## config.mk

```make
export PLATFORM = asap7
export DESIGN_NAME = date_entry_flat
export DESIGN_NICKNAME = d
export VERILOG_FILES = /design/src/rtl/date_entry_pkg.sv /design/src/rtl/date_entry_if.sv /design/src/rtl/date_entry_key_debounce.sv /design/src/rtl/date_entry.sv /design/src/flat_wrapper.sv
export SDC_FILE = /design/constraint.sdc
export NUM_CORES = 1
export LEC_CHECK = 0
export ABC_AREA = 1
export ABC_CLOCK_PERIOD_IN_PS = 260
export BUFFER_PORTS_ARGS = -buffer_cell BUFx3_ASAP7_75t_R
export CELL_PAD_IN_SITES_DETAIL_PLACEMENT = 1
export CELL_PAD_IN_SITES_GLOBAL_PLACEMENT = 2
export CORE_MARGIN = 1.5
export CORE_UTILIZATION = 35
export CORNER = TC
export CTS_CLUSTER_DIAMETER = 15
export DETAILED_ROUTE_END_ITERATION = 6
export GPL_TIMING_DRIVEN = 0
export PLACE_DENSITY_LB_ADDON = 0.1
export SKIP_LAST_GASP = 1
export SYNTH_ARGS = -nofsm -noshare
export SYNTH_HDL_FRONTEND = slang
export SYNTH_SLANG_ARGS = --single-unit
```

## constraint.sdc

```tcl
# times in ps, capacitances in fF
create_clock -name clock -period 260 [get_ports clock]
set_input_delay 26 -clock clock [delete_from_list [all_inputs] [get_ports clock]]
set_output_delay 26 -clock clock [all_outputs]
set_load 1 [all_outputs]
```

## src/rtl/date_entry_pkg.sv

```systemverilog
// Shared definitions for the front-panel date setter: FSM states, month
// constants, field codes and the calendar arithmetic helpers.
package date_pkg;

   typedef enum logic [1:0] {
      ST_IDLE       = 2'd0,
      ST_EDIT_MONTH = 2'd1,
      ST_EDIT_DAY   = 2'd2,
      ST_COMMIT     = 2'd3
   } state_t;

   typedef logic [1:0] field_t;

   localparam field_t FIELD_NONE  = 2'b00;
   localparam field_t FIELD_MONTH = 2'b01;
   localparam field_t FIELD_DAY   = 2'b10;

   localparam logic [3:0] MONTH_JAN = 4'd1;
   localparam logic [3:0] MONTH_FEB = 4'd2;
   localparam logic [3:0] MONTH_APR = 4'd4;
   localparam logic [3:0] MONTH_JUN = 4'd6;
   localparam logic [3:0] MONTH_SEP = 4'd9;
   localparam logic [3:0] MONTH_NOV = 4'd11;
   localparam logic [3:0] MONTH_DEC = 4'd12;

   localparam logic [7:0] DAY_FIRST = 8'h01;

   // Last day of a non-leap month as packed BCD {tens, units}.
   function automatic logic [7:0] days_in_month(input logic [3:0] month);
      logic [7:0] dim;
      case (month)
         MONTH_FEB: dim = 8'h28;
         MONTH_APR,
         MONTH_JUN,
         MONTH_SEP,
         MONTH_NOV: dim = 8'h30;
         default:   dim = 8'h31;
      endcase
      return dim;
   endfunction

   // Two-digit BCD increment: x9 rolls to (x+1)0.
   function automatic logic [7:0] bcd_inc(input logic [7:0] day);
      logic [7:0] nxt;
      if (day[3:0] == 4'd9) begin
         nxt = {day[7:4] + 4'd1, 4'd0};
      end else begin
         nxt = {day[7:4], day[3:0] + 4'd1};
      end
      return nxt;
   endfunction

   // True when the calendar date is a real non-leap date.
   function automatic logic date_valid(input logic [3:0] month,
                                       input logic [3:0] day10,
                                       input logic [3:0] day1);
      logic ok;
      ok = (month >= MONTH_JAN) && (month <= MONTH_DEC) &&
           (day10 <= 4'd9) && (day1 <= 4'd9) &&
           ({day10, day1} != 8'h00) &&
           ({day10, day1} <= days_in_month(month));
      return ok;
   endfunction

endpackage

```

## src/rtl/date_entry_if.sv

```systemverilog
// Panel-side bus of the date setter: raw keys and switch, the live calendar
// date, and the edited date with its load strobe and edit-status outputs.
interface date_entry_if;
   logic [1:0]      key_n;
   logic            sw_edit;
   logic [3:0]      cur_month;
   logic [3:0]      cur_day10;
   logic [3:0]      cur_day1;
   logic [3:0]      set_month;
   logic [3:0]      set_day10;
   logic [3:0]      set_day1;
   logic            load;
   logic            editing;
   date_pkg::field_t field;
   logic            blink;

   modport master (
      output key_n, sw_edit, cur_month, cur_day10, cur_day1,
      input  set_month, set_day10, set_day1, load, editing, field, blink
   );

   modport slave (
      input  key_n, sw_edit, cur_month, cur_day10, cur_day1,
      output set_month, set_day10, set_day1, load, editing, field, blink
   );
endinterface

```

## src/rtl/date_entry_key_debounce.sv

```systemverilog
// Raw panel input conditioner: 2-flop synchronizer, stable-level debouncer
// and a one-cycle press pulse on the debounced falling edge.
module key_debounce #(
   parameter int   DEBOUNCE_CYCLES = 50000,
   parameter logic IDLE_LEVEL      = 1'b1
) (
   input  logic clock,
   input  logic reset_n,
   input  logic raw,
   output logic level,
   output logic press
);
   localparam int CNT_W = (DEBOUNCE_CYCLES > 1) ? $clog2(DEBOUNCE_CYCLES) : 1;
   localparam logic [CNT_W-1:0] CNT_LAST = CNT_W'(DEBOUNCE_CYCLES - 1);
   localparam logic [CNT_W-1:0] CNT_ONE  = CNT_W'(1);

   logic             sync1_r;
   logic             sync2_r;
   logic             level_r;
   logic             prev_r;
   logic             press_r;
   logic [CNT_W-1:0] cnt_r;

   // Synchronize, count consecutive disagreeing cycles, accept the new level, edge-detect.
   always_ff @(posedge clock) begin
      if (!reset_n) begin
         sync1_r <= IDLE_LEVEL;
         sync2_r <= IDLE_LEVEL;
         level_r <= IDLE_LEVEL;
         prev_r  <= IDLE_LEVEL;
         press_r <= 1'b0;
         cnt_r   <= '0;
      end else begin
         sync1_r <= raw;
         sync2_r <= sync1_r;
         prev_r  <= level_r;
         press_r <= prev_r & ~level_r;
         if (sync2_r != level_r) begin
            if (cnt_r == CNT_LAST) begin
               level_r <= sync2_r;
               cnt_r   <= '0;
            end else begin
               cnt_r <= cnt_r + CNT_ONE;
            end
         end else begin
            cnt_r <= '0;
         end
      end
   end

   assign level = level_r;
   assign press = press_r;
endmodule

```

## src/rtl/date_entry.sv

```systemverilog
// Front-panel date setter: debounces the panel controls, runs the month/day
// edit session and presents a validated date with a one-cycle load strobe.
module date_entry
   import date_pkg::*;
#(
   parameter int DEBOUNCE_CYCLES = 50000,
   parameter int BLINK_CYCLES    = 2500000
) (
   input  logic        clock,
   input  logic        reset_n,
   date_entry_if.slave bus
);
   localparam int BLINK_W = (BLINK_CYCLES > 1) ? $clog2(BLINK_CYCLES) : 1;
   localparam logic [BLINK_W-1:0] BLINK_LAST = BLINK_W'(BLINK_CYCLES - 1);
   localparam logic [BLINK_W-1:0] BLINK_ONE  = BLINK_W'(1);

   logic inc_ev_s, adv_ev_s, sw_level_s;
   logic inc_level_unused_s, adv_level_unused_s, sw_press_unused_s;
   logic sw_prev_r, sw_rise_r;

   state_t     state_r, state_n;
   logic [3:0] month_r, month_n;
   logic [3:0] day10_r, day1_r;
   logic [7:0] day_n, dim_new_s;
   field_t     field_r, field_n;
   logic       load_r, editing_r, blink_r;
   logic [BLINK_W-1:0] blink_cnt_r;

   key_debounce #(.DEBOUNCE_CYCLES(DEBOUNCE_CYCLES), .IDLE_LEVEL(1'b1)) u_inc (
      .clock(clock), .reset_n(reset_n), .raw(bus.key_n[0]),
      .level(inc_level_unused_s), .press(inc_ev_s));

   key_debounce #(.DEBOUNCE_CYCLES(DEBOUNCE_CYCLES), .IDLE_LEVEL(1'b1)) u_adv (
      .clock(clock), .reset_n(reset_n), .raw(bus.key_n[1]),
      .level(adv_level_unused_s), .press(adv_ev_s));

   key_debounce #(.DEBOUNCE_CYCLES(DEBOUNCE_CYCLES), .IDLE_LEVEL(1'b0)) u_sw (
      .clock(clock), .reset_n(reset_n), .raw(bus.sw_edit),
      .level(sw_level_s), .press(sw_press_unused_s));

   // Turn the debounced edit switch into a one-cycle "switch raised" pulse.
   always_ff @(posedge clock) begin
      if (!reset_n) begin
         sw_prev_r <= 1'b0;
         sw_rise_r <= 1'b0;
      end else begin
         sw_prev_r <= sw_level_s;
         sw_rise_r <= sw_level_s & ~sw_prev_r;
      end
   end

   // Next-state and next edit values; abort wins, then inc, then adv.
   always_comb begin
      state_n   = state_r;
      month_n   = month_r;
      day_n     = {day10_r, day1_r};
      dim_new_s = days_in_month(month_r);
      case (state_r)
         ST_IDLE: begin
            if (sw_rise_r) begin
               state_n = ST_EDIT_MONTH;
               if (date_valid(bus.cur_month, bus.cur_day10, bus.cur_day1)) begin
                  month_n = bus.cur_month;
                  day_n   = {bus.cur_day10, bus.cur_day1};
               end else begin
                  month_n = MONTH_JAN;
                  day_n   = DAY_FIRST;
               end
            end else begin
               state_n = ST_IDLE;
            end
         end
         ST_EDIT_MONTH: begin
            if (!sw_level_s) begin
               state_n = ST_IDLE;
            end else if (inc_ev_s) begin
               month_n   = (month_r >= MONTH_DEC) ? MONTH_JAN : (month_r + 4'd1);
               dim_new_s = days_in_month(month_n);
               if ({day10_r, day1_r} > dim_new_s) begin
                  day_n = dim_new_s;
               end else begin
                  day_n = {day10_r, day1_r};
               end
            end else if (adv_ev_s) begin
               state_n = ST_EDIT_DAY;
            end else begin
               state_n = ST_EDIT_MONTH;
            end
         end
         ST_EDIT_DAY: begin
            if (!sw_level_s) begin
               state_n = ST_IDLE;
            end else if (inc_ev_s) begin
               if ({day10_r, day1_r} >= dim_new_s) begin
                  day_n = DAY_FIRST;
               end else begin
                  day_n = bcd_inc({day10_r, day1_r});
               end
            end else if (adv_ev_s) begin
               state_n = ST_COMMIT;
            end else begin
               state_n = ST_EDIT_DAY;
            end
         end
         ST_COMMIT: state_n = ST_IDLE;
         default:   state_n = ST_IDLE;
      endcase
   end

   // Field indicator follows the state being entered.
   always_comb begin
      field_n = FIELD_NONE;
      case (state_n)
         ST_EDIT_MONTH: field_n = FIELD_MONTH;
         ST_EDIT_DAY:   field_n = FIELD_DAY;
         default:       field_n = FIELD_NONE;
      endcase
   end

   // State register and registered date/status outputs.
   always_ff @(posedge clock) begin
      if (!reset_n) begin
         state_r   <= ST_IDLE;
         month_r   <= MONTH_JAN;
         day10_r   <= 4'd0;
         day1_r    <= 4'd1;
         load_r    <= 1'b0;
         editing_r <= 1'b0;
         field_r   <= FIELD_NONE;
      end else begin
         state_r   <= state_n;
         month_r   <= month_n;
         day10_r   <= day_n[7:4];
         day1_r    <= day_n[3:0];
         load_r    <= (state_n == ST_COMMIT);
         editing_r <= (state_n != ST_IDLE);
         field_r   <= field_n;
      end
   end

   // Blink runs only across consecutive editing cycles and drops to 0 on exit.
   always_ff @(posedge clock) begin
      if (!reset_n) begin
         blink_cnt_r <= '0;
         blink_r     <= 1'b0;
      end else if ((state_n != ST_IDLE) && (state_r != ST_IDLE)) begin
         if (blink_cnt_r == BLINK_LAST) begin
            blink_cnt_r <= '0;
            blink_r     <= ~blink_r;
         end else begin
            blink_cnt_r <= blink_cnt_r + BLINK_ONE;
         end
      end else begin
         blink_cnt_r <= '0;
         blink_r     <= 1'b0;
      end
   end

   assign bus.set_month = month_r;
   assign bus.set_day10 = day10_r;
   assign bus.set_day1  = day1_r;
   assign bus.load      = load_r;
   assign bus.editing   = editing_r;
   assign bus.field     = field_r;
   assign bus.blink     = blink_r;
endmodule

```

## src/flat_wrapper.sv

```systemverilog
// flat-port wrapper written by rule: the top's interface ports become plain ports
module date_entry_flat import date_pkg::*;
#(
   parameter int DEBOUNCE_CYCLES = 50000,
   parameter int BLINK_CYCLES    = 2500000
)
  (clock, reset_n, bus_key_n, bus_sw_edit, bus_cur_month, bus_cur_day10, bus_cur_day1, bus_set_month, bus_set_day10, bus_set_day1, bus_load, bus_editing, bus_field, bus_blink);
  date_entry_if bus_i ();
  input  logic clock;
  input  logic reset_n;
  input wire logic [$bits(bus_i.key_n)-1:0] bus_key_n;
  input wire logic [$bits(bus_i.sw_edit)-1:0] bus_sw_edit;
  input wire logic [$bits(bus_i.cur_month)-1:0] bus_cur_month;
  input wire logic [$bits(bus_i.cur_day10)-1:0] bus_cur_day10;
  input wire logic [$bits(bus_i.cur_day1)-1:0] bus_cur_day1;
  output wire logic [$bits(bus_i.set_month)-1:0] bus_set_month;
  output wire logic [$bits(bus_i.set_day10)-1:0] bus_set_day10;
  output wire logic [$bits(bus_i.set_day1)-1:0] bus_set_day1;
  output wire logic [$bits(bus_i.load)-1:0] bus_load;
  output wire logic [$bits(bus_i.editing)-1:0] bus_editing;
  output wire logic [$bits(bus_i.field)-1:0] bus_field;
  output wire logic [$bits(bus_i.blink)-1:0] bus_blink;
  assign bus_i.key_n = bus_key_n;
  assign bus_i.sw_edit = bus_sw_edit;
  assign bus_i.cur_month = bus_cur_month;
  assign bus_i.cur_day10 = bus_cur_day10;
  assign bus_i.cur_day1 = bus_cur_day1;
  assign bus_set_month = bus_i.set_month;
  assign bus_set_day10 = bus_i.set_day10;
  assign bus_set_day1 = bus_i.set_day1;
  assign bus_load = bus_i.load;
  assign bus_editing = bus_i.editing;
  assign bus_field = bus_i.field;
  assign bus_blink = bus_i.blink;
  date_entry #(.DEBOUNCE_CYCLES(DEBOUNCE_CYCLES), .BLINK_CYCLES(BLINK_CYCLES)) u_core (.clock(clock), .reset_n(reset_n), .bus(bus_i));
endmodule
```

==> impl_metrics.ini, run 1 <==
[logic_synthesis]
synth-seq-cells = 102
yosysWarningCount = 1
syn_area_um2 = 80.4
synth_comb_area_leader = simple AND/OR/NAND/NOR gates
synth_compound_area_share_pct = 16.3
async_reset_ff_share_pct = 0
ys_seq_area_share_pct = 37.0
netlist_instances = 643
synth_xor_area_share_pct = 2.99
synthSimpleGateAreaFrac_pct = 36.5
synth_top_area_share_pct = 37.0
synthTopCellsByArea = DFFHQNx1 37%, NOR2x1 8.6%, NAND2x1 6.3%
ys_top_cells_by_count = 104 x INVx1, 102 x DFFHQNx1, 79 x NOR2x1, 58 x NAND2x1, 45 x AND3x1
avgSynthCellArea_um2 = 0.125
yosysTopAreaCell = DFFHQNx1
synth_most_common_cell = INVx1
synth_fa_ha_area_share_pct = 0
synth.distinct_cells = 31
synth-main-ff-cell = DFFHQNx1

[power_and_ir_drop]
p_switching_mw = 0.198
p_int_mw = 0.615
swShare_pct = 24.4
leakage_nw = 99.2
p_seq_share_pct = 56.9
finalPower_mw = 0.813
clock_power_share_pct = 38.6
ir_drop_uv = 3460
combPwrFrac_pct = 4.5
power.density_nw_per_um2 = 8160

[setup_path]
path_cells = BUFx6f > NOR2x2 > AO21x1 > AO21x1 > OAI21x1 > AOI21x1 > NAND2x2 > BUFx6f > AOI211x1
reg2reg_slack_ps = -17
critPathKind = reg -> reg
max_stage_delay_ps = 79
cp.arrival_ps = 331
crit_end = u_core.blink_cnt_r[9]$_SDFF_PP0_
path_max_fanout = 5
end_kind = flop
cp-startpoint = u_core.state_r[0]$_SDFF_PN0_
cp_slowest_cell = DFFHQNx2
critPathRequiredTime_ps = 314
r2r-end = u_core.blink_cnt_r[9]$_SDFF_PP0_
start_kind = flop
r2r_cells = 9
worstReg2RegStart = u_core.state_r[0]$_SDFF_PN0_

[sta]
grt_setup_unrepaired = yes
hold_viol_final = 0
fmax_mhz = 3600
setup_violations = 32
fin_ws_ps = -17.4
finalCriticalPeriod_ps = 277
finalCritPeriodShare_pct = 107
hold-worst-slack_ps = 3.31
fin_skew_ps = 6.31
relSlewSlack_pct = 79.3
slew_viol_final = 0
worstMarginPinSlew_ps = 66.4

[outcome]
violations = setup timing
outcome = finished, violations left

[floorplan]
floorplan.initialDensity_pct = 35.8
die_h_um = 18.2
die_area_um2 = 330
coreArea_um2 = 225
die-width_um = 18.2
num_rows = 55
io_pins = 34

[detailed_routing]
dr.pass1.iters = 3
avgViaCountPerCell = 5.98
drc = 0
drt_first_iter_violations = 55
wl_per_cell_um = 1.69
routed_wl_um = 1520
vias = 5367
drtAntennaViolNets = 0

[placed_design]
gp_congestion = 0.522
dpl.hpwl_um = 1080
dp_slack_ps = -76.8
io_buffers = 30
dp.cells = 784

[hold_path]
holdPathStages = 5
holdCritPathClass = in -> reg

[job]
cap_viol_max_count = 0

[final_layout]
antenna_cells = 0
final_util_pct = 44.4
drive_gt1_share_pct = 34.6
final_nets = 800
synthToLayoutAreaGrowth_pct = 23.9
fin_cells = 898

[clocking]
cts_tree = done
cts.reportedPaths.clkPinSlew_ps = 34
htree_levels = 3
clock_path_buffers = 2
cts.sinks = 102
clk_latency_ps = 70
cts_buffers = 9
cts_root_buf = BUFx4

[global_route]
grt_pass1_vias = 5667
grt.overflow.total = 0
track_usage_pct = 5.86
grt_pass1_wl_um = 2550
grt_max_degree = 19
## cell families after synthesis
| kind of cell | count (synthesis) |
|---|---|
| buffers and inverters | 118 |
| xor gates and xnor gates | 15 |
| AOI/OAI and AO/OA | 122 |
| and+or+nand+nor | 285 |
| DFF | 102 |
| other | 1 |
## per-stage QoR
stage / cell area, um2 / TNS [ps]
final: 99.6 / -331
after CTS: 97.3 / -465
after floorplan: 81.4 / -664
after global placement: 87.2 / -2123
after detailed placement: 87.2 / -2323
after global routing: 99.6 / -738
## state kept, by name, summed over array words and instances, names as in the netlist, 2 cells and up
| signal | cells |
|---|---|
| u_core.state_r | 2 |
| u_core.bus.set_day1 | 4 |
| u_core.blink_cnt_r | 22 |
| u_core.u_adv.cnt_r | 16 |
| u_core.bus.set_day10 | 2 |
| u_core.bus.field | 2 |
| u_core.bus.set_month | 4 |
| u_core.u_sw.cnt_r | 16 |
| u_core.u_inc.cnt_r | 16 |
## critical path: cells and delay by family, from the launching register on
family	cells	cell delay, ps
AO/OA/AOI/OAI	5	96
flip-flops	1	79
buffers and inverters	2	54
AND/OR/NAND/NOR	2	30
## how the worst min path moves through the flow
stage,startpoint,slack (ps),endpoint
after detailed placement,u_core.u_adv.sync1_r$_SDFF_PN1_,46,u_core.u_adv.sync2_r$_SDFF_PN1_
after global placement,u_core.u_adv.sync1_r$_SDFF_PN1_,46,u_core.u_adv.sync2_r$_SDFF_PN1_
after CTS,bus_cur_day10[0],0.2,u_core.bus.set_day10[0]$_SDFFE_PN0P_
final,reset_n,3,u_core.state_r[0]$_SDFF_PN0_
after global routing,reset_n,0.8,u_core.state_r[0]$_SDFF_PN0_
after floorplan,bus_sw_edit,32,u_core.u_sw.sync1_r$_SDFF_PN0_
## power groups by stage
stage	combinational [mW]	sequential (mW)	clock, mW
floorplan	0.0212	0.484	0
global placement	0.0302	0.484	0
detailed placement	0.0304	0.484	0
CTS	0.0367	0.463	0.321
global route	0.0385	0.463	0.333
finish	0.0363	0.463	0.314
## layout by cell type (no fill, tap or decap), drive strengths merged, types with 2 or more instances in the layout
cell type,count
XOR2,7
DFFHQN,102
BUF,149
OR3,9
OAI21,35
NOR3,15
OR2,4
NAND3,19
AOI21,36
TIELO,2
NOR2,86
AND4,16
OR4,3
INV,112
OA21,15
NAND2,60
AND2,26
AND5,2
AO21,34
XNOR2,8
AND3,45
## per-layer routing
metal  vias to the layer above  global-route usage, %  routed length, um
M4                          24                   1.79                 61
M6                           0                      0                  0
M5                           0                   1.27                 26
M2                        2906                   12.5                639
M3                         102                   12.7                789
M7                           -                      0                  0
M1                        2335                      -                  -
## final cells by class
type                    instances  area [um2]
fillers                      1481         125
multi-input cells             422        46.7
flip-flops and latches        102        29.8
repair buffers                128        11.3
inverters                     109        5.02
well taps                     110        3.21
clock buffers                  12        1.68
plain buffers                   9        1.08
clock inverters                 4       0.700
tie cells                       2      0.0875
## timing repair
action | 4_1_cts | 5_1_grt
hold endpoints to repair | 25 | 0
gates resized for setup | 22 | 12
pin swaps | 46 | 30
hold buffers | 26 | 0
setup buffers | 51 | 22
endpoints found under the setup margin | 66 | 63
gates cloned | 1 | 0
Note: power is estimated with default switching activity, not from simulation.
==> inputs of run 2 (changes only) <==
Settings changed: ABC_AREA 1 to default, SYNTH_HIERARCHICAL from default to 1, SYNTH_MINIMUM_KEEP_SIZE from default to 0.
==> impl_metrics.ini, run 2 <==
[detailed_routing]
wl_per_cell_um = 1.91
vias = 5140
drt_first_iter_violations = 68
routed_wl_um = 1490
avgViaCountPerCell = 6.60
drtAntennaViolNets = 0
drc = 0
dr.pass1.iters = 4

[outcome]
violations = setup timing
outcome = finished, violations left

[sta]
relSlewSlack_pct = 80.8
worstMarginPinSlew_ps = 61.5
finalCriticalPeriod_ps = 304
hold-worst-slack_ps = 6.55
setup_violations = 28
hold_viol_final = 0
finalCritPeriodShare_pct = 117
slew_viol_final = 0
fin_ws_ps = -44.5
grt_setup_unrepaired = yes
setup_tns_ps = -741
fin_skew_ps = 5.60
fmax_mhz = 3280

[placed_design]
dpl.hpwl_um = 1020
dp.cells = 694
io_buffers = 31
gp_congestion = 0.527

[final_layout]
final_nets = 685
drive_gt1_share_pct = 41.6
antenna_cells = 0
synthToLayoutAreaGrowth_pct = 22.2
largest_register_ffs = 22
regMostFlops = u_core/blink_cnt_r
final_common_cell = DFFHQNx1
fin_cells = 779
final_cell_mix = 100 x DFFHQNx1, 86 x BUFx3, 47 x AND3x1, 45 x INVx1, 43 x NAND2x1

[floorplan]
die_h_um = 17.5
io_pins = 34
coreArea_um2 = 207
die_area_um2 = 307
num_rows = 53
floorplan.initialDensity_pct = 35.7
die-width_um = 17.5

[logic_synthesis]
netlist_instances = 556
syn_area_um2 = 73.9
avgSynthCellArea_um2 = 0.133
yosysWarningCount = 36

[hold_path]
holdCritPathClass = in -> reg

[global_route]
grt_pass1_vias = 5050
grt.overflow.total = 0
grt_max_degree = 19
track_usage_pct = 5.88
grt_pass1_wl_um = 2400

[setup_path]
critPathKind = reg -> reg
end_kind = flop
cp.arrival_ps = 363
critPathRequiredTime_ps = 319
path_max_fanout = 4
start_kind = flop

[power_and_ir_drop]
ir_drop_uv = 3330
leakage_nw = 98.3
power.density_nw_per_um2 = 9520
finalPower_mw = 0.860

[clocking]
clk_latency_ps = 69
cts.reportedPaths.clkPinSlew_ps = 32
htree_levels = 3
cts.sinks = 102
cts_root_buf = BUFx4
clock_path_buffers = 2
cts_tree = done
cts_buffers = 9

[job]
cap_viol_max_count = 0
==> run 2: metrics by stage <==
stage               utilization (%)  cell area [um2]  setup WS [ps]
floorplan                         -             74.2          -76.8
global placement               38.6             80.0          -91.8
detailed placement             38.6             80.0          -95.8
CTS                            42.6             88.3          -49.2
global route                   43.6             90.4          -49.7
finish                         43.6             90.4          -44.5
==> run 2: worst max-delay path: stages (launching register included) <==
cell	delay, ps
DFFHQNx1	60
OR5x1	57
OR4x1	47
OR2x6	31
OR4x1	43
XOR2x2	38
AND2x4	18
==> run 2: path summary, 6_finish.rpt <==
| path | start | end | slack [ps] | depth (start not counted) |
|---|---|---|---|---|
| min reg2reg | u_core/u_inc/sync1_r$_SDFF_PN1_ | u_core/u_inc/sync2_r$_SDFF_PN1_ | 46 | 1 |
| max | u_core/blink_cnt_r[0]$_SDFF_PP0_ | u_core/blink_cnt_r[18]$_SDFF_PP0_ | -44 | 6 |
| max reg2reg | u_core/blink_cnt_r[0]$_SDFF_PP0_ | u_core/blink_cnt_r[18]$_SDFF_PP0_ | -44 | 6 |
| min | bus_sw_edit | u_core/u_sw/sync1_r$_SDFF_PN0_ | 7 | 4 |
==> run 2: layer usage <==
layer  track usage (%)  up-vias  wire length (um)
M7                   0        -                 0
M6                   0        0                 0
M5                1.46        0                33
M4                1.62       30                55
M3                11.9      116               737
M2                13.5     2840               658
M1                   -     2154                 -
==> run 2: final cells by class <==
cell class	count	area, um2
plain buffers	19	2.01
tie cells	2	0.0875
well taps	106	3.09
flip-flops and latches	102	29.8
clock buffers	12	2.23
multi-input cells	381	40.7
fillers	1293	117
inverters	50	2.27
clock inverters	4	0.846
repair buffers	103	9.30
==> run 2: report_power, final <==
| part | total [mW] | internal (mW) | leakage [nW] | switching [mW] |
|---|---|---|---|---|
| clock network | 0.366 | 0.188 | 3.75 | 0.178 |
| logic | 0.0320 | 0.0164 | 72.1 | 0.0156 |
| registers | 0.462 | 0.461 | 22.4 | 0.000873 |
| total | 0.860 | 0.666 | 98.3 | 0.194 |
==> run 2: repair_timing <==
action / in CTS / in global routing
hold endpoints to repair: 13 / 0
hold buffers: 11 / 0
setup buffers: 38 / 18
gates resized for setup: 23 / 11
cloned: 2 / 3
pin swaps: 15 / 17
setup endpoints to repair: 57 / 48
